The PDK used here is ASAP7 with modified .lib files: the timing, capacitance and power values were changed, while the .lef, .gds and wire RC files are unchanged. All results below are for the modified .lib, and differ from what the original PDK gives.

File: config.mk
export PLATFORM = asap7
export DESIGN_NAME = pwm_meter
export DESIGN_NICKNAME = d
export VERILOG_FILES = /design/src/rtl/pwm_meter.sv
export SDC_FILE = /design/constraint.sdc
export NUM_CORES = 1
export LEC_CHECK = 0
export BUFFER_PORTS_ARGS = -buffer_cell BUFx2_ASAP7_75t_R
export CAP_MARGIN = 10
export CORE_MARGIN = 1
export CORE_UTILIZATION = 60
export CORNER = WC
export DETAILED_ROUTE_END_ITERATION = 8
export HOLD_SLACK_MARGIN = 12.0
export PLACE_DENSITY = 0.86
export SYNTH_ARGS = -nofsm -noshare
export SYNTH_HDL_FRONTEND = slang
export SYNTH_SLANG_ARGS = --single-unit
export WC_NLDM_LIB_FILES = /design/modified/asap7sc7p5t_AO_RVT_SS_nldm_211120.lib /design/modified/asap7sc7p5t_INVBUF_RVT_SS_nldm_220122.lib /design/modified/asap7sc7p5t_OA_RVT_SS_nldm_211120.lib /design/modified/asap7sc7p5t_SIMPLE_RVT_SS_nldm_211120.lib /design/modified/asap7sc7p5t_SEQ_RVT_SS_nldm_220123.lib
File: constraint.sdc
# times in ps, capacitances in fF
create_clock -name clk -period 2200 [get_ports clk]
set_clock_uncertainty 5 [all_clocks]
set_input_delay 440 -clock clk [delete_from_list [all_inputs] [get_ports clk]]
set_output_delay 440 -clock clk [all_outputs]
set_load 3 [all_outputs]
File: src/rtl/pwm_meter.sv
// Measures period and high time of an asynchronous PWM input and derives duty (%) and frequency (Hz).
// Latency: results and meas_valid appear 65 cycles after the capture (rise) cycle; the timeout report appears 1 cycle after detection.
// Backpressure: none; a rise that arrives while a division is in progress still restarts the counters, but its capture is dropped.
module pwm_meter #(
    parameter int CLK_HZ  = 50_000_000,
    parameter int CNT_W   = 24,
    parameter int TIMEOUT = 10_000_000
) (
    input  logic             clk,
    input  logic             rst_n,
    input  logic             pwm_in,
    output logic [CNT_W-1:0] period_cyc,
    output logic [CNT_W-1:0] high_cyc,
    output logic [6:0]       duty_pct,
    output logic [15:0]      freq_hz,
    output logic             meas_valid,
    output logic             no_signal,
    output logic             busy
);

    localparam logic [CNT_W-1:0] L_TIMEOUT = CNT_W'(TIMEOUT);
    localparam logic [CNT_W-1:0] L_ONE     = CNT_W'(1);
    localparam logic [31:0]      L_CLK_HZ  = 32'(CLK_HZ);

    typedef enum logic [1:0] {
        S_IDLE     = 2'd0,
        S_DIV_DUTY = 2'd1,
        S_DIV_FREQ = 2'd2,
        S_DONE     = 2'd3
    } state_t;

    state_t           r_state;
    logic             r_sync1;
    logic             r_pwm_s;
    logic             r_pwm_d;
    logic [CNT_W-1:0] r_cnt;
    logic [CNT_W-1:0] r_hcnt;
    logic             r_armed;
    logic             r_to_fired;
    logic [CNT_W-1:0] r_p;
    logic [CNT_W-1:0] r_h;
    logic [31:0]      r_num;
    logic [31:0]      r_rem;
    logic [31:0]      r_den;
    logic [4:0]       r_bit;
    logic [6:0]       r_duty;

    logic             w_rise;
    logic [CNT_W-1:0] w_h_cap;
    logic [31:0]      w_duty_num;
    logic             w_timeout;
    logic [32:0]      w_rem_sh;
    logic             w_ge;
    logic [31:0]      w_rem_nx;
    logic [31:0]      w_num_nx;
    logic [6:0]       w_duty_sat;
    logic [15:0]      w_freq_sat;

    assign w_rise     = r_pwm_s & ~r_pwm_d;
    // High count can exceed the period only when both have saturated differently.
    assign w_h_cap    = (r_hcnt < r_cnt) ? r_hcnt : r_cnt;
    assign w_duty_num = 32'(w_h_cap) * 32'd100;
    // Fires once per stuck episode; a rise in the same cycle takes priority.
    assign w_timeout  = (r_cnt == L_TIMEOUT) && !r_to_fired && !w_rise;

    // One restoring-divider step: shift in the next dividend bit, subtract if it fits.
    assign w_rem_sh   = {r_rem, r_num[31]};
    assign w_ge       = (w_rem_sh >= {1'b0, r_den});
    assign w_rem_nx   = w_ge ? 32'(w_rem_sh - {1'b0, r_den}) : w_rem_sh[31:0];
    assign w_num_nx   = {r_num[30:0], w_ge};
    assign w_duty_sat = (w_num_nx > 32'd100)   ? 7'd100    : w_num_nx[6:0];
    assign w_freq_sat = (w_num_nx > 32'd65535) ? 16'hFFFF  : w_num_nx[15:0];

    assign busy = (r_state != S_IDLE);

    // Two-flop synchronizer plus one delay stage for rising-edge detection.
    always_ff @(posedge clk or negedge rst_n) begin
        if (!rst_n) begin
            r_sync1 <= 1'b0;
            r_pwm_s <= 1'b0;
            r_pwm_d <= 1'b0;
        end else begin
            r_sync1 <= pwm_in;
            r_pwm_s <= r_sync1;
            r_pwm_d <= r_pwm_s;
        end
    end

    // Period and high-time counters, restarted by every rise and saturating at the timeout.
    always_ff @(posedge clk or negedge rst_n) begin
        if (!rst_n) begin
            r_cnt  <= '0;
            r_hcnt <= '0;
        end else if (w_rise) begin
            r_cnt  <= L_ONE;
            r_hcnt <= L_ONE;
        end else begin
            if (r_cnt < L_TIMEOUT) begin
                r_cnt <= r_cnt + L_ONE;
            end
            if (r_pwm_s && (r_hcnt < L_TIMEOUT)) begin
                r_hcnt <= r_hcnt + L_ONE;
            end
        end
    end

    // Capture, two sequential divisions and registered result/timeout reporting.
    always_ff @(posedge clk or negedge rst_n) begin
        if (!rst_n) begin
            r_state    <= S_IDLE;
            r_armed    <= 1'b0;
            r_to_fired <= 1'b0;
            r_p        <= '0;
            r_h        <= '0;
            r_num      <= '0;
            r_rem      <= '0;
            r_den      <= '0;
            r_bit      <= '0;
            r_duty     <= '0;
            period_cyc <= '0;
            high_cyc   <= '0;
            duty_pct   <= '0;
            freq_hz    <= '0;
            meas_valid <= 1'b0;
            no_signal  <= 1'b0;
        end else begin
            meas_valid <= 1'b0;
            case (r_state)
                S_IDLE: begin
                    if (w_rise) begin
                        if (!r_armed) begin
                            r_armed <= 1'b1;
                        end else begin
                            r_p     <= r_cnt;
                            r_h     <= w_h_cap;
                            r_num   <= w_duty_num;
                            r_rem   <= '0;
                            r_den   <= 32'(r_cnt);
                            r_bit   <= '0;
                            r_state <= S_DIV_DUTY;
                        end
                    end else if (w_timeout) begin
                        period_cyc <= '0;
                        high_cyc   <= '0;
                        freq_hz    <= '0;
                        duty_pct   <= r_pwm_s ? 7'd100 : 7'd0;
                        no_signal  <= 1'b1;
                        meas_valid <= 1'b1;
                        r_armed    <= 1'b0;
                        r_to_fired <= 1'b1;
                    end
                end
                S_DIV_DUTY: begin
                    r_num <= w_num_nx;
                    r_rem <= w_rem_nx;
                    r_bit <= r_bit + 5'd1;
                    if (r_bit == 5'd31) begin
                        // Divisor (period) is reused; reload the dividend with the clock rate.
                        r_duty  <= w_duty_sat;
                        r_num   <= L_CLK_HZ;
                        r_rem   <= '0;
                        r_state <= S_DIV_FREQ;
                    end
                end
                S_DIV_FREQ: begin
                    r_num <= w_num_nx;
                    r_rem <= w_rem_nx;
                    r_bit <= r_bit + 5'd1;
                    if (r_bit == 5'd31) begin
                        // Results land on entry to DONE so meas_valid is high during DONE.
                        period_cyc <= r_p;
                        high_cyc   <= r_h;
                        duty_pct   <= r_duty;
                        freq_hz    <= w_freq_sat;
                        no_signal  <= 1'b0;
                        meas_valid <= 1'b1;
                        r_to_fired <= 1'b0;
                        r_state    <= S_DONE;
                    end
                end
                S_DONE: begin
                    r_state <= S_IDLE;
                end
                default: begin
                    r_state <= S_IDLE;
                end
            endcase
        end
    end

endmodule

File: asap7_excerpts/config.mk
# Some lines of asap7/config.mk
# A value set with ?= is a default, which the design's own settings replace.
export DONT_USE_CELLS          = *x1p*_ASAP7* *xp*_ASAP7*
export DONT_USE_CELLS          += SDF* ICG*
export MIN_ROUTING_LAYER       ?= M2
export MIN_CLK_ROUTING_LAYER   ?= M4
export MAX_ROUTING_LAYER       ?= M7
File: asap7_excerpts/tech.lef
# Some lines of asap7/lef/asap7_tech_1x_201209.lef
LAYER M2
  TYPE ROUTING ;
  DIRECTION HORIZONTAL ;
  WIDTH 0.018 ;
  PITCH 0.045 0.036 ;
END M2
LAYER M3
  TYPE ROUTING ;
  DIRECTION VERTICAL ;
  PITCH 0.036 ;
  WIDTH 0.018 ;
END M3
LAYER M4
  TYPE ROUTING ;
  DIRECTION HORIZONTAL ;
  PITCH 0.048 ;
  WIDTH 0.024 ;
END M4
LAYER M5
  TYPE ROUTING ;
  DIRECTION VERTICAL ;
  PITCH 0.048 ;
  WIDTH 0.024 ;
END M5
LAYER M6
  TYPE ROUTING ;
  DIRECTION HORIZONTAL ;
  PITCH 0.064 ;
  WIDTH 0.032 ;
END M6
LAYER M7
  TYPE ROUTING ;
  DIRECTION VERTICAL ;
  PITCH 0.064 ;
  WIDTH 0.032 ;
  TYPE ROUTING ;
  DIRECTION VERTICAL ;
END M7
# Some lines of asap7/lef/asap7sc7p5t_28_R_1x_220121a.lef
SITE asap7sc7p5t
  CLASS CORE ;
  SIZE 0.054 BY 0.270 ;
END asap7sc7p5t
File: asap7_excerpts/setRC.tcl
# Some lines of asap7/setRC.tcl
# Resistance in kohm and capacitance in fF, per um of wire. Final timing uses extracted values instead.
set_layer_rc -layer M2 -resistance 4.62311E-02 -capacitance 1.84542E-01
set_layer_rc -layer M3 -resistance 3.63251E-02 -capacitance 1.53955E-01
set_layer_rc -layer M4 -resistance 2.03083E-02 -capacitance 1.89434E-01
set_layer_rc -layer M5 -resistance 1.93005E-02 -capacitance 1.71593E-01
set_layer_rc -layer M6 -resistance 1.18619E-02 -capacitance 1.76146E-01
set_layer_rc -layer M7 -resistance 1.25311E-02 -capacitance 1.47030E-01
set_wire_rc -signal -resistance 3.23151E-02 -capacitance 1.73323E-01
set_wire_rc -clock -resistance 5.13971E-02 -capacitance 1.44549E-01
File: asap7_excerpts/modified/cells.lib
/* Modified .lib (not the original ASAP7 values) */
/* An excerpt, not the whole library; the values are the modified ones that the flow read. Cells:
   for some kinds of gate, the type with the most total area after synthesis of the first run. Some
   cells of the worst setup path after layout of the first run are included. Delay tables are given
   for some arcs of that path, cut to the rows and columns near its slews and loads. Of an arc's
   conditions, only those that set its delay on the path are kept. Further tables are examples, with
   their first few index points only. All files have the units and conditions of the first. Other
   cells, attributes and tables are omitted. */
/* /design/modified/asap7sc7p5t_AO_RVT_SS_nldm_211120.lib (modified) */
library (asap7sc7p5t_AO_RVT_SS_nldm_211120) {
  delay_model : table_lookup;
  capacitive_load_unit (1,ff);
  leakage_power_unit : "1pW";
  time_unit : "1ps";
  voltage_unit : "1V";
  input_threshold_pct_fall : 50;
  input_threshold_pct_rise : 50;
  nom_voltage : 0.63;
  output_threshold_pct_fall : 50;
  output_threshold_pct_rise : 50;
  slew_lower_threshold_pct_fall : 10;
  slew_lower_threshold_pct_rise : 10;
  slew_upper_threshold_pct_fall : 90;
  slew_upper_threshold_pct_rise : 90;
  lu_table_template (delay_template_7x7_x1) {
    variable_1 : input_net_transition;
    variable_2 : total_output_net_capacitance;
  }
  cell (AO21x1_ASAP7_75t_R) {
    area : 0.08748;
    leakage_power () {
      value : 1148.81;
    }
    pin (Y) {
      direction : output;
      function : "(A1 * A2) + (B)";
      max_capacitance : 46.08;
    }
    pin (A1) {
      direction : input;
      capacitance : 0.380734;
    }
    pin (A2) {
      direction : input;
      capacitance : 0.390906;
    }
    pin (B) {
      direction : input;
      capacitance : 0.391564;
    }
  }
  cell (AO222x2_ASAP7_75t_R) {
    area : 0.17496;
    pin (Y) {
      direction : output;
      function : "(A1 * A2) + (B1 * B2) + (C1 * C2)";
      max_capacitance : 92.16;
      timing () {
        related_pin : "C1";
        timing_sense : positive_unate;
        timing_type : combinational;
        when : "(A1 * !A2 * B1 * !B2 * C2)";
        cell_fall (delay_template_7x7_x1) {
          index_1 ("10, 20");
          index_2 ("1.44, 2.88");
          values ( \
            "49.7081, 55.2054", \
            "51.4092, 56.902" \
          );
        }
      }
    }
    pin (A1) {
      direction : input;
      capacitance : 0.374346;
    }
    pin (A2) {
      direction : input;
      capacitance : 0.352271;
    }
    pin (B1) {
      direction : input;
      capacitance : 0.372073;
    }
    pin (B2) {
      direction : input;
      capacitance : 0.340579;
    }
    pin (C1) {
      direction : input;
      capacitance : 0.405111;
    }
    pin (C2) {
      direction : input;
      capacitance : 0.373018;
    }
  }
}
/* /design/modified/asap7sc7p5t_INVBUF_RVT_SS_nldm_220122.lib (modified) */
library (asap7sc7p5t_INVBUF_RVT_SS_nldm_211120) {
  lu_table_template (delay_template_7x7_x1) {
    variable_1 : input_net_transition;
    variable_2 : total_output_net_capacitance;
  }
  power_lut_template (power_template_7x7_x1) {
    variable_1 : input_transition_time;
    variable_2 : total_output_net_capacitance;
  }
  cell (BUFx2_ASAP7_75t_R) {
    area : 0.0729;
    leakage_power () {
      value : 2866.57;
    }
    pin (Y) {
      direction : output;
      function : "A";
      max_capacitance : 92.16;
      internal_power () {
        related_pin : "A";
        rise_power (power_template_7x7_x1) {
          index_1 ("5, 10, 20");
          index_2 ("1.44, 2.88, 5.76");
          values ( \
            "0.128718, 0.134581, 0.139169", \
            "0.126939, 0.132605, 0.137242", \
            "0.123023, 0.127825, 0.13272" \
          );
        }
      }
    }
    pin (A) {
      direction : input;
      capacitance : 0.48624;
    }
  }
  cell (BUFx3_ASAP7_75t_R) {
    area : 0.08748;
    pin (Y) {
      direction : output;
      function : "A";
      max_capacitance : 92.16;
      timing () {
        related_pin : "A";
        timing_sense : positive_unate;
        timing_type : combinational;
        cell_rise (delay_template_7x7_x1) {
          index_1 ("5, 10, 20");
          index_2 ("11.52, 23.04, 46.08, 92.16");
          values ( \
            "37.5695, 58.4078, 99.8533, 182.603", \
            "39.0607, 59.8998, 101.352, 184.105", \
            "42.1852, 63.0267, 104.483, 187.24" \
          );
        }
      }
    }
    pin (A) {
      direction : input;
      capacitance : 0.564199;
    }
  }
  cell (INVx1_ASAP7_75t_R) {
    area : 0.04374;
    leakage_power () {
      value : 1053.67;
    }
    pin (Y) {
      direction : output;
      function : "!A";
      max_capacitance : 46.08;
    }
    pin (A) {
      direction : input;
      capacitance : 0.555615;
    }
  }
  cell (INVx2_ASAP7_75t_R) {
    area : 0.05832;
    pin (Y) {
      direction : output;
      function : "!A";
      max_capacitance : 92.16;
      timing () {
        related_pin : "A";
        timing_sense : negative_unate;
        timing_type : combinational;
        cell_rise (delay_template_7x7_x1) {
          index_1 ("10, 20, 40, 80");
          index_2 ("1.44, 2.88");
          values ( \
            "9.84906, 14.1305", \
            "12.987, 17.4498", \
            "17.1934, 23.4386", \
            "22.7136, 31.3657" \
          );
        }
      }
    }
    pin (A) {
      direction : input;
      capacitance : 1.06499;
    }
  }
}
/* /design/modified/asap7sc7p5t_OA_RVT_SS_nldm_211120.lib (modified) */
library (asap7sc7p5t_OA_RVT_SS_nldm_211120) {
  lu_table_template (delay_template_7x7_x1) {
    variable_1 : input_net_transition;
    variable_2 : total_output_net_capacitance;
  }
  cell (OA221x2_ASAP7_75t_R) {
    area : 0.23328;
    pin (Y) {
      direction : output;
      function : "(A1 * B1 * C) + (A1 * B2 * C) + (A2 * B1 * C) + (A2 * B2 * C)";
      max_capacitance : 92.16;
      timing () {
        related_pin : "B2";
        timing_sense : positive_unate;
        timing_type : combinational;
        when : "(A1 * !A2 * !B1 * C)";
        cell_fall (delay_template_7x7_x1) {
          index_1 ("10, 20, 40");
          index_2 ("1.44, 2.88");
          values ( \
            "41.9934, 47.091", \
            "44.1045, 49.1879", \
            "49.241, 54.3217" \
          );
        }
      }
    }
    pin (A1) {
      direction : input;
      capacitance : 0.618615;
    }
    pin (A2) {
      direction : input;
      capacitance : 0.664277;
    }
    pin (B1) {
      direction : input;
      capacitance : 0.604519;
    }
    pin (B2) {
      direction : input;
      capacitance : 0.652313;
    }
    pin (C) {
      direction : input;
      capacitance : 0.646316;
    }
  }
  cell (OAI21x1_ASAP7_75t_R) {
    area : 0.11664;
    leakage_power () {
      value : 1508.28;
    }
    pin (Y) {
      direction : output;
      function : "(!A1 * !A2) + (!B)";
      max_capacitance : 46.08;
    }
    pin (A1) {
      direction : input;
      capacitance : 0.791745;
    }
    pin (A2) {
      direction : input;
      capacitance : 0.673263;
    }
    pin (B) {
      direction : input;
      capacitance : 0.899021;
    }
  }
}
/* /design/modified/asap7sc7p5t_SIMPLE_RVT_SS_nldm_211120.lib (modified) */
library (asap7sc7p5t_SIMPLE_RVT_SS_nldm_211120) {
  lu_table_template (delay_template_7x7_x1) {
    variable_1 : input_net_transition;
    variable_2 : total_output_net_capacitance;
  }
  power_lut_template (power_template_7x7_x1) {
    variable_1 : input_transition_time;
    variable_2 : total_output_net_capacitance;
  }
  cell (AND2x2_ASAP7_75t_R) {
    area : 0.08748;
    leakage_power () {
      value : 2258.46;
    }
    pin (Y) {
      direction : output;
      function : "(A * B)";
      max_capacitance : 92.16;
    }
    pin (A) {
      direction : input;
      capacitance : 0.371422;
    }
    pin (B) {
      direction : input;
      capacitance : 0.407022;
    }
  }
  cell (AND4x1_ASAP7_75t_R) {
    area : 0.10206;
    pin (Y) {
      direction : output;
      function : "(A * B * C * D)";
      max_capacitance : 46.08;
      timing () {
        related_pin : "D";
        timing_sense : positive_unate;
        timing_type : combinational;
        cell_rise (delay_template_7x7_x1) {
          index_1 ("20, 40, 80");
          index_2 ("1.44, 2.88");
          values ( \
            "56.1233, 67.7663", \
            "59.6515, 71.2593", \
            "65.6085, 77.4305" \
          );
        }
      }
    }
    pin (A) {
      direction : input;
      capacitance : 0.459041;
    }
    pin (B) {
      direction : input;
      capacitance : 0.424081;
    }
    pin (C) {
      direction : input;
      capacitance : 0.421066;
    }
    pin (D) {
      direction : input;
      capacitance : 0.436979;
    }
  }
  cell (MAJx2_ASAP7_75t_R) {
    area : 0.13122;
    leakage_power () {
      value : 2583.02;
    }
    pin (Y) {
      direction : output;
      function : "(A * B) + (A * C) + (B * C)";
      max_capacitance : 92.16;
      timing () {
        related_pin : "A";
        timing_sense : positive_unate;
        timing_type : combinational;
        cell_rise (delay_template_7x7_x1) {
          index_1 ("5, 10, 20");
          index_2 ("1.44, 2.88");
          values ( \
            "22.8312, 27.0716", \
            "23.9295, 28.1581", \
            "26.2314, 30.4507" \
          );
        }
      }
    }
    pin (A) {
      direction : input;
      capacitance : 0.500292;
    }
    pin (B) {
      direction : input;
      capacitance : 0.941607;
    }
    pin (C) {
      direction : input;
      capacitance : 0.794359;
    }
  }
  cell (NAND2x1_ASAP7_75t_R) {
    area : 0.08748;
    leakage_power () {
      value : 938.308;
    }
    pin (Y) {
      direction : output;
      function : "(!A) + (!B)";
      max_capacitance : 46.08;
      timing () {
        related_pin : "A";
        timing_sense : negative_unate;
        timing_type : combinational;
        cell_rise (delay_template_7x7_x1) {
          index_1 ("5, 10");
          index_2 ("0.72, 1.44");
          values ( \
            "11.1712, 14.7134", \
            "12.3983, 15.9709" \
          );
        }
      }
    }
    pin (A) {
      direction : input;
      capacitance : 0.665927;
    }
    pin (B) {
      direction : input;
      capacitance : 0.6656;
    }
  }
  cell (NOR2x1_ASAP7_75t_R) {
    area : 0.08748;
    leakage_power () {
      value : 1352.53;
    }
    pin (Y) {
      direction : output;
      function : "(!A * !B)";
      max_capacitance : 46.08;
      timing () {
        related_pin : "A";
        timing_sense : negative_unate;
        timing_type : combinational;
        cell_rise (delay_template_7x7_x1) {
          index_1 ("5, 10, 20");
          index_2 ("0.72, 1.44, 2.88");
          values ( \
            "13.2475, 17.6651, 26.4038", \
            "14.798, 19.2483, 28.023", \
            "17.4821, 21.9657, 30.7938" \
          );
        }
      }
    }
    pin (A) {
      direction : input;
      capacitance : 0.676948;
    }
    pin (B) {
      direction : input;
      capacitance : 0.688071;
    }
  }
  cell (OR3x1_ASAP7_75t_R) {
    area : 0.08748;
    leakage_power () {
      value : 1550.24;
    }
    pin (Y) {
      direction : output;
      function : "(A) + (B) + (C)";
      max_capacitance : 46.08;
    }
    pin (A) {
      direction : input;
      capacitance : 0.466802;
    }
    pin (B) {
      direction : input;
      capacitance : 0.434268;
    }
    pin (C) {
      direction : input;
      capacitance : 0.43471;
    }
  }
  cell (OR4x1_ASAP7_75t_R) {
    area : 0.10206;
    pin (Y) {
      direction : output;
      function : "(A) + (B) + (C) + (D)";
      max_capacitance : 46.08;
      timing () {
        related_pin : "D";
        timing_sense : positive_unate;
        timing_type : combinational;
        cell_fall (delay_template_7x7_x1) {
          index_1 ("20, 40");
          index_2 ("0.72, 1.44");
          values ( \
            "54.3316, 60.0808", \
            "57.2315, 62.9876" \
          );
        }
      }
    }
    pin (A) {
      direction : input;
      capacitance : 0.47089;
    }
    pin (B) {
      direction : input;
      capacitance : 0.433398;
    }
    pin (C) {
      direction : input;
      capacitance : 0.429975;
    }
    pin (D) {
      direction : input;
      capacitance : 0.446204;
    }
  }
  cell (TIEHIx1_ASAP7_75t_R) {
    area : 0.04374;
    leakage_power () {
      value : 1.2188;
    }
    pin (H) {
      direction : output;
      function : "1";
    }
  }
  cell (XNOR2x1_ASAP7_75t_R) {
    area : 0.17496;
    pin (Y) {
      direction : output;
      function : "(A * B) + (!A * !B)";
      max_capacitance : 46.08;
      timing () {
        related_pin : "A";
        timing_sense : positive_unate;
        timing_type : combinational;
        when : "B";
        cell_rise (delay_template_7x7_x1) {
          index_1 ("5, 10, 20, 40, 80, 160, 320");
          index_2 ("0.72, 1.44, 2.88, 5.76");
          values ( \
            "27.9677, 31.3376, 36.8611, 46.818", \
            "29.3894, 32.681, 38.4068, 48.3814", \
            "32.7913, 35.9615, 41.5531, 51.6656", \
            "39.0437, 42.3243, 47.9877, 58.0436", \
            "48.9213, 52.3521, 58.11, 68.3145", \
            "62.8647, 66.5435, 72.4588, 82.9105", \
            "82.0437, 86.2054, 92.7563, 103.437" \
          );
        }
      }
      timing () {
        related_pin : "A";
        timing_sense : negative_unate;
        timing_type : combinational;
        when : "!B";
        cell_rise (delay_template_7x7_x1) {
          index_1 ("5, 10, 20, 40, 80, 160, 320");
          index_2 ("0.72, 1.44, 2.88, 5.76");
          values ( \
            "14.8947, 19.7844, 29.2784, 48.004", \
            "16.2994, 21.1938, 30.7428, 49.4463", \
            "19.5122, 24.4077, 34.0036, 52.7878", \
            "24.9119, 30.7176, 40.2513, 59.218", \
            "31.9773, 39.3837, 52.0971, 72.6275", \
            "41.3372, 51.083, 67.9463, 94.6093", \
            "53.7294, 66.7922, 88.2397, 123.477" \
          );
        }
      }
    }
    pin (A) {
      direction : input;
      capacitance : 1.42096;
    }
    pin (B) {
      direction : input;
      capacitance : 1.42996;
    }
  }
  cell (XNOR2x2_ASAP7_75t_R) {
    area : 0.16038;
    leakage_power () {
      value : 4723.14;
    }
    pin (Y) {
      direction : output;
      function : "(A * B) + (!A * !B)";
      max_capacitance : 92.16;
      internal_power () {
        related_pin : "B";
        when : "!A";
        rise_power (power_template_7x7_x1) {
          index_1 ("5, 10");
          index_2 ("1.44, 2.88");
          values ( \
            "0.261884, 0.26562", \
            "0.259488, 0.263145" \
          );
        }
      }
    }
    pin (A) {
      direction : input;
      capacitance : 0.920235;
    }
    pin (B) {
      direction : input;
      capacitance : 0.875967;
    }
  }
}
/* /design/modified/asap7sc7p5t_SEQ_RVT_SS_nldm_220123.lib (modified) */
library (asap7sc7p5t_SEQ_RVT_SS_nldm_220123) {
  lu_table_template (delay_template_7x7) {
    variable_1 : input_net_transition;
    variable_2 : total_output_net_capacitance;
  }
  power_lut_template (passive_power_template_7x1) {
    variable_1 : input_transition_time;
  }
  cell (DFFASRHQNx1_ASAP7_75t_R) {
    area : 0.37908;
    leakage_power () {
      value : 3483.82;
    }
    pin (QN) {
      direction : output;
      function : "IQN";
      max_capacitance : 46.08;
      timing () {
        related_pin : "CLK";
        timing_sense : non_unate;
        timing_type : rising_edge;
        cell_rise (delay_template_7x7) {
          index_1 ("10, 20");
          index_2 ("5.76, 11.52");
          values ( \
            "79.9861, 105.591", \
            "82.4465, 108.049" \
          );
        }
      }
    }
    pin (CLK) {
      direction : input;
      capacitance : 0.438322;
      internal_power () {
        when : "(!D * !RESETN * !SETN * !QN)";
        rise_power (passive_power_template_7x1) {
          index_1 ("5, 10, 20");
          values ( \
            "0.201655, 0.200161, 0.197796" \
          );
        }
      }
    }
    pin (D) {
      direction : input;
      capacitance : 0.533089;
    }
    pin (RESETN) {
      direction : input;
      capacitance : 0.711065;
    }
    pin (SETN) {
      direction : input;
      capacitance : 1.03667;
    }
    ff (IQN,IQNN) {
      clear : "!SETN";
      clocked_on : "CLK";
      next_state : "!D";
      preset : "!RESETN";
    }
  }
}
(results with the modified .lib)
Use of the excerpt's cells after synthesis of the first run.
Cells by type: DFFASRHQNx1 (number 251, area 95.149 um^2); XNOR2x2 (number 96, area 15.396 um^2); BUFx2 (number 185, area 13.486 um^2); OAI21x1 (number 100, area 11.664 um^2); OR3x1 (number 127, area 11.110 um^2); AO21x1 (number 120, area 10.498 um^2); NAND2x1 (number 117, area 10.235 um^2); INVx1 (number 188, area 8.223 um^2); AND2x2 (number 88, area 7.698 um^2); MAJx2 (number 34, area 4.461 um^2); NOR2x1 (number 51, area 4.461 um^2); XNOR2x1 (number 19, area 3.324 um^2); AND4x1 (number 30, area 3.062 um^2); OR4x1 (number 30, area 3.062 um^2); AO222x2 (number 8, area 1.400 um^2); BUFx3 (number 11, area 0.962 um^2); OA221x2 (number 3, area 0.700 um^2); INVx2 (number 1, area 0.058 um^2); TIEHIx1 (number 1, area 0.044 um^2); types not in the excerpt (32) (number 539, area 65.843 um^2); all cells (number 1999, area 270.838 um^2).

Cell delays on the worst setup path of the routed design of the first run. Loads are pin plus wire capacitance. Wire resistance can move a delay away from a plain table lookup.

Path kind: reg-to-reg. Launch clock arrival: 124.0 ps.

Arc by arc: DFFASRHQNx1 (arc CLK -> QN, edges rise -> rise, input wire delay 0.0 ps, slew at the input 18.1 ps, load capacitance 8.25 fF, arc delay 92.6 ps); XNOR2x1 (arc A -> Y, edges rise -> rise, input wire delay 1.0 ps, slew at the input 92.3 ps, load capacitance 1.19 fF, arc delay 53.3 ps); AND4x1 (arc D -> Y, edges rise -> rise, input wire delay 0.1 ps, slew at the input 44.7 ps, load capacitance 1.44 fF, arc delay 60.4 ps); AND5x2 (arc A -> Y, edges rise -> rise, input wire delay 0.1 ps, slew at the input 35.0 ps, load capacitance 2.58 fF, arc delay 60.8 ps); AND3x4 (arc A -> Y, edges rise -> rise, input wire delay 0.4 ps, slew at the input 34.9 ps, load capacitance 1.35 fF, arc delay 44.4 ps); AO21x1 (arc A1 -> Y, edges rise -> rise, input wire delay 0.1 ps, slew at the input 17.8 ps, load capacitance 0.75 fF, arc delay 22.3 ps); BUFx3 (arc A -> Y, edges rise -> rise, input wire delay 0.1 ps, slew at the input 14.3 ps, load capacitance 31.51 fF, arc delay 74.5 ps); OR3x1 (arc C -> Y, edges rise -> rise, input wire delay 1.9 ps, slew at the input 138.5 ps, load capacitance 2.29 fF, arc delay 54.3 ps); AND2x2 (arc A -> Y, edges rise -> rise, input wire delay 0.2 ps, slew at the input 37.3 ps, load capacitance 5.26 fF, arc delay 53.1 ps); XNOR2x2 (arc B -> Y, edges rise -> fall, input wire delay 0.9 ps, slew at the input 49.0 ps, load capacitance 1.53 fF, arc delay 64.7 ps); XNOR2x1 (arc A -> Y, edges fall -> rise, input wire delay 0.1 ps, slew at the input 19.6 ps, load capacitance 3.29 fF, arc delay 36.4 ps); XNOR2x2 (arc B -> Y, edges rise -> fall, input wire delay 0.5 ps, slew at the input 60.4 ps, load capacitance 2.54 fF, arc delay 70.9 ps); OR4x1 (arc A -> Y, edges fall -> fall, input wire delay 0.2 ps, slew at the input 25.1 ps, load capacitance 2.37 fF, arc delay 60.3 ps); OR4x1 (arc D -> Y, edges fall -> fall, input wire delay 0.2 ps, slew at the input 36.6 ps, load capacitance 0.71 fF, arc delay 56.6 ps); OA221x2 (arc B2 -> Y, edges fall -> fall, input wire delay 0.1 ps, slew at the input 19.8 ps, load capacitance 2.54 fF, arc delay 47.8 ps); XNOR2x1 (arc B -> Y, edges fall -> fall, input wire delay 0.3 ps, slew at the input 23.0 ps, load capacitance 0.47 fF, arc delay 31.4 ps); AO222x2 (arc C1 -> Y, edges fall -> fall, input wire delay 0.0 ps, slew at the input 15.8 ps, load capacitance 1.10 fF, arc delay 49.4 ps); INVx2 (arc A -> Y, edges fall -> rise, input wire delay 0.1 ps, slew at the input 20.9 ps, load capacitance 0.61 fF, arc delay 10.5 ps).

Arrival time: 1073.7 ps. Required time: 2292.0 ps. Path slack: 1218.3 ps.

(results with the modified .lib)
==> flow_metrics.env, run 1 <==
export IMPL_status="finished clean"
export IMPL_critPathKind="register to register"
export IMPL_rsz0062_at_grt="no"
export IMPL_drv_cap=0
export IMPL_setup_viol=0
export IMPL_hpwl_mm=4.09
export IMPL_yosys_top_cells_count="251 x DFFASRHQNx1, 188 x INVx1, 185 x BUFx2, 127 x OR3x1, 120 x AO21x1"
export IMPL_cts_buffer_depth=3
export IMPL_post_route_period_util_pct=44.6
export IMPL_grt_usage_pct=12.2
export IMPL_ios=77
export IMPL_max_freq_mhz=1020
export IMPL_synth_warnings=1
export IMPL_vias=19400
export IMPL_cp_data_required_time_ps=2292
export IMPL_synth_area_leaders="DFFASRHQNx1 35%, XNOR2x2 5.7%, BUFx2 5.0%"
export IMPL_finish_utilization_pct=64.1
export IMPL_port_buffers=76
export IMPL_synth_top_area_cell="DFFASRHQNx1"
export IMPL_synth_xor_area_share_pct=9.05
export IMPL_clock_root_buffer="BUFx4"
export IMPL_dieWidth_microns=23.2
export IMPL_finalWirelength_mm=5.58
export IMPL_crit_path_top_delay_cell="DFFASRHQNx1"
export IMPL_final_nets=2176
export IMPL_sequentialPowerShare_pct=16.8
export IMPL_cts_clk_slew_worst_paths_ps=19
export IMPL_multiInputGateArea_sq_um=152
export IMPL_synthAdderAreaFrac_pct=1.80
export IMPL_synth_comb_area_leader="compound AO/OA/AOI/OAI gates"
export IMPL_fp_dieH_microns=23.2
export IMPL_cp_start_kind="register"
export IMPL_clk_latency_ps=125
export IMPL_p_sw_share_pct=42.6
export IMPL_synthSimpleGateAreaFrac_pct=20.6
export IMPL_core_rowCount=78
export IMPL_cts_htree_levels=1
export IMPL_drive_gt1_share_pct=28.8
export IMPL_path_cells="XNOR2x1, AND4x1, AND5x2, AND3x4, AO21x1, BUFx3, OR3x1, AND2x2, XNOR2x2, XNOR2x1, XNOR2x2, OR4x1, OR4x1, OA221x2, XNOR2x1, AO222x2, INVx2"
export IMPL_critPathCaptureType="register"
export IMPL_grt_pass1_vias=17200
export IMPL_tns_ps=0
export IMPL_avgViaCountPerCell=8.27
export IMPL_drt_iter0_drc=555
export IMPL_ant_nets=0
export IMPL_syn_area_sq_um=271
export IMPL_cts_tree="done"
export IMPL_firstDrtPassIters=6
export IMPL_synth_avg_cell_area_sq_um=0.135
export IMPL_power_switching_mw=0.378
export IMPL_nFillCells=2161
export IMPL_combPwrFrac_pct=73.9
export IMPL_grt_max_degree=91
export IMPL_synthDistinctLibCells=51
export IMPL_yosys_most_used_dff="DFFASRHQNx1"
export IMPL_clock_sinks=251
export IMPL_async_flop_share_pct=100
export IMPL_cp_common_cell="XNOR2x1"
export IMPL_cts_setup_buffers=0
export IMPL_critPathMaxStageDelay_ps=93
export IMPL_grt_first_pass_wirelength_mm=8.78
export IMPL_num_antenna_cells=0
export IMPL_drv_slew=0
export IMPL_yosysMostFrequentCell="DFFASRHQNx1"
export IMPL_synth_compound_area_share_pct=24.7
export IMPL_cts_made_buffers=31
export IMPL_core_area_sq_um=446
export IMPL_tightestPinTransition_ps=271
export IMPL_hold_path_class="register to register"
export IMPL_fp_dieArea_sq_um=540
export IMPL_clkPwrFrac_pct=9.3
export IMPL_power_density_mw_per_mm2=3100
export IMPL_routabilityCongestion=0.619
export IMPL_synth_top_area_share_pct=35.1
export IMPL_syn_to_final_growth_pct=5.50
export IMPL_yosysSeqAreaShare_pct=35.1
export IMPL_final_hold_violation_count=0
export IMPL_cts_hold_buf=0
export IMPL_p_leak_nw=3160
export IMPL_finalCriticalPeriod_ps=982
export IMPL_grt_overflow=0
export IMPL_slew_headroom_pct=15.2
export IMPL_cp_arrival_ps=1074
export IMPL_cts_resized=0
export IMPL_drc=0
export IMPL_start_util_pct=60.8
export IMPL_worstPathMaxFanout=53
export IMPL_synth_cells=1999
export IMPL_intPower_mw=0.506
export IMPL_regArea_sq_um=95.1
export IMPL_ys_ff_latch=251
export IMPL_peakVddDrop_mv=1.94
export IMPL_wl_per_cell_microns=2.37
[worst paths after layout]
path	from	endpoint	slack (ps)	depth (start not counted)
worst min-delay path	r_sync1	r_pwm_s	43	1
min in group asynchronous	rst_n	high_cyc[20]	335	1
worst min register to register	r_sync1	r_pwm_s	43	1
worst max-delay path	r_hcnt[23]	r_num[21]	1218	17
max in group asynchronous	rst_n	high_cyc[2]	1568	3
worst max register to register	r_hcnt[23]	r_num[21]	1218	17
[final cells by class]
type,count,share of cell area [%]
flip-flops and latches,251,33.3
clock inverters,2,0.0612
inverters,189,2.90
clock buffers,53,2.58
repair buffers,91,2.50
tie cells,251,3.84
well taps,156,1.59
multi-input cells,1356,53.2
[registers in the layout (all words and copies together) (netlist names), 2 cells and up]
| name | cells |
|---|---|
| duty_pct | 7 |
| freq_hz | 16 |
| high_cyc | 24 |
| period_cyc | 24 |
| r_bit | 5 |
| r_cnt | 24 |
| r_den | 24 |
| r_duty | 7 |
| r_h | 24 |
| r_hcnt | 24 |
| r_num | 32 |
| r_rem | 32 |
| r_state | 2 |
[per-stage QoR]
| step | std cells | setup WS, ps | hold slack (ps) | power [mW] | area, sq um |
|---|---|---|---|---|---|
| final | 2349 | 1218 | 43.3 | 0.887 | 286 |
| after global placement | 2294 | 1258 | 40.7 | 0.785 | 278 |
| after floorplan | 2249 | 1350 | 39.9 | 0.763 | 282 |
| after detailed placement | 2294 | 1244 | 43.9 | 0.796 | 278 |
| after global routing | 2349 | 1206 | 46.3 | 0.920 | 286 |
| after CTS | 2349 | 1238 | 43.9 | 0.879 | 286 |
[routing by layer]
metal  wire, microns  share of wire, %  up-vias  track usage (%)
M1                 -                 -     6957                -
M2              1840                33    10700             29.1
M3              2840                51     1597             25.5
M4               752                13      154             2.73
M5               141               2.5        0             2.31
M6                 0                 0        0                0
M7                 0                 0        -                0
[power groups by stage]
stage,combinational (mW),sequential (mW),clock [mW]
floorplan,0.623,0.140,0
global route,0.682,0.151,0.0868
detailed placement,0.647,0.150,0
global placement,0.636,0.149,0
finish,0.656,0.149,0.0825
CTS,0.648,0.148,0.0829
[worst max-delay path: cells and delay by family, from the launching register on]
| kind | cells | cell delay [ps] |
|---|---|---|
| AND/OR/NAND/NOR | 7 | 390 |
| XOR/XNOR | 5 | 257 |
| AO/OA/AOI/OAI | 3 | 119 |
| flip-flops | 1 | 93 |
| buffers and inverters | 2 | 85 |
[cell families (layout without fill, tap and decap cells)]
family | Yosys count | after routing
flops | 251 | 251
xor+xnor | 151 | 151
other cells | 1 | 251
simple gates | 605 | 605
compound gates | 564 | 564
buf+inv | 391 | 335
fa+ha+maj | 36 | 36
[placed cells by master, fill, tap and decap left out, types with 13 or more instances in the layout]
cell,count
INVx1,188
AO22x1,21
AOI22x1,13
OR4x1,30
AND3x1,80
AO221x1,21
XNOR2x1,19
AOI21x1,47
NOR2x1,51
NAND3x1,16
OR2x2,50
MAJx2,34
OAI22x1,27
OA21x2,96
AO21x1,120
OA211x2,29
DFFASRHQNx1,251
XOR2x2,35
OR3x1,127
AO32x1,31
AND4x1,30
BUFx2,88
XNOR2x2,96
OAI21x1,100
AND2x2,88
BUFx8,29
TIEHIx1,251
NAND2x1,117
Power figures use the tool's default switching activity.
==> run 2, diff against run 1 <==
- CORE_UTILIZATION: 60 -> 57
- PLACE_DENSITY: 0.86 -> 0.85
- clock period: 2200 -> 865 ps (I/O delays scaled with it)
(results with the modified .lib)
==> flow_metrics.env, run 2 (same netlist as run 1, synthesis figures left out) <==
export IMPL_slew_headroom_pct=15.8
export IMPL_multiInputGateArea_sq_um=152
export IMPL_grt_pass1_vias=17400
export IMPL_setup_viol=0
export IMPL_path_cells="XNOR2x1, OA211x2, OA211x2, AO221x1, AO21x1, BUFx3, OR4x1, AND2x2, OA21x2, XOR2x2, XNOR2x2, OR4x1, OR4x1, OA221x2, OAI21x1, XOR2x1, AO21x1"
export IMPL_drv_cap=0
export IMPL_fp_dieArea_sq_um=566
export IMPL_critPathMaxStageDelay_ps=69
export IMPL_status="finished clean"
export IMPL_num_antenna_cells=0
export IMPL_min_from="r_sync1"
export IMPL_dieWidth_microns=23.8
export IMPL_cp_start_kind="register"
export IMPL_reg_top3="r_num x32, r_rem x32"
export IMPL_cp_common_cell="OR4x1"
export IMPL_finalWirelength_mm=5.63
export IMPL_crit_family="compound AO/OA/AOI/OAI gates"
export IMPL_grt_first_pass_wirelength_mm=8.83
export IMPL_cts_hold_buf=0
export IMPL_wl_m2_mm=1.83
export IMPL_peakVddDrop_mv=5.13
export IMPL_p_leak_nw=3470
export IMPL_mostFrequentLayoutCells="251 x DFFASRHQNx1, 251 x TIEHIx1, 187 x INVx1, 127 x OR3x1, 120 x AO21x1"
export IMPL_critPathLaunch="r_cnt[7]"
export IMPL_core_area_sq_um=470
export IMPL_post_route_period_util_pct=99.5
export IMPL_grt_usage_pct=11.7
export IMPL_drt_iter0_drc=618
export IMPL_power_density_mw_per_mm2=7980
export IMPL_critPathCaptureType="register"
export IMPL_dr_wl_m3_mm=2.92
export IMPL_place_inst=2370
export IMPL_routabilityCongestion=0.672
export IMPL_rsz0062_at_grt="yes"
export IMPL_holdWs_ps=41.0
export IMPL_port_buffers=76
export IMPL_fp_dieH_microns=23.8
export IMPL_critPathKind="register to register"
export IMPL_reg2reg_from="r_cnt[7]"
export IMPL_drv_slew=0
export IMPL_final_nets=2253
export IMPL_cp_data_required_time_ps=933
export IMPL_ant_nets=0
export IMPL_cts_buffer_depth=3
export IMPL_syn_to_final_growth_pct=8.40
export IMPL_vias=19800
export IMPL_cp_arrival_ps=929
export IMPL_ios=77
export IMPL_hpwl_mm=4.25
export IMPL_clock_root_buffer="BUFx8"
export IMPL_drc=0
export IMPL_grt_max_degree=92
export IMPL_clock_sinks=251
export IMPL_avgViaCountPerCell=8.17
export IMPL_regArea_sq_um=95.1
export IMPL_core_rowCount=80
export IMPL_final_hold_violation_count=0
export IMPL_finalCriticalPeriod_ps=861
export IMPL_hold_path_class="register to register"
export IMPL_clk_latency_ps=102
export IMPL_finalNonFillerCells=2417
export IMPL_worstPathMaxFanout=4
export IMPL_cts_tree="done"
export IMPL_tightestPinTransition_ps=270
export IMPL_top_signal_layer_used="M5"
export IMPL_start_util_pct=57.6
export IMPL_firstDrtPassIters=4
export IMPL_cts_clk_slew_worst_paths_ps=19
export IMPL_grt_overflow=0
export IMPL_nFillCells=2159
export IMPL_crit_path_top_delay_cell="DFFASRHQNx1"
export IMPL_cts_made_buffers=16
export IMPL_max_freq_mhz=1160
export IMPL_drive_gt1_share_pct=30.8
export IMPL_cts_htree_levels=1
export IMPL_dr_wl_m4_microns=739
export IMPL_wl_per_cell_microns=2.33
export IMPL_crit_buf_inv=1
[run 2: final cells by class]
type | instances | area share [%]
Inverter | 189 | 2.83
Clock buffer | 23 | 2.18
Clock inverter | 4 | 0.0993
Timing Repair Buffer | 181 | 5.25
Tap cell | 160 | 1.59
Multi-Input combinational cell | 1358 | 51.9
Sequential cell | 251 | 32.4
Tie cell | 251 | 3.74
[run 2: per-layer routing]
metal	up-vias	GRT usage, %
M7	-	0
M6	0	0
M5	0	1.95
M4	146	2.11
M3	1596	25.1
M2	10900	27.6
M1	7104	-
[run 2: final timing paths]
check / endpoint / slack (ps) / depth (start not counted)
min reg2reg: r_pwm_s / 41 / 1
max reg2reg: r_num[25] / 4 / 17
min: r_pwm_s / 41 / 1
max in group asynchronous: r_state[0] / 584 / 2
min in group asynchronous: high_cyc[22] / 86 / 1
max: r_num[25] / 4 / 17
[run 2: metrics by stage]
| stage | total power, mW | TNS [ps] | area, sq um | util [%] | setup slack [ps] |
|---|---|---|---|---|---|
| CTS | 2.27 | 0 | 292 | 62.0 | 0.716 |
| detailed placement | 2.06 | -4.59 | 285 | 60.6 | -2.29 |
| global placement | 2.03 | 0 | 285 | 60.6 | 9.74 |
| finish | 2.34 | 0 | 294 | 62.5 | 4.20 |
| floorplan | 1.94 | 0 | 282 | - | 15.2 |
| global route | 2.43 | -3.09 | 294 | 62.5 | -3.09 |
[run 2: repair_timing]
item / CTS / global route
setup buffers: 0 / 16
endpoints found under the setup margin: 5 / 12
cloned: 1 / 4
resized for setup: 2 / 10
pin swaps: 0 / 16
[run 2: power by group]
part	switching, mW	internal (mW)	total, mW
clock network	0.0943	0.116	0.211
registers	0.0736	0.299	0.373
logic	0.811	0.946	1.76
total	0.979	1.36	2.34
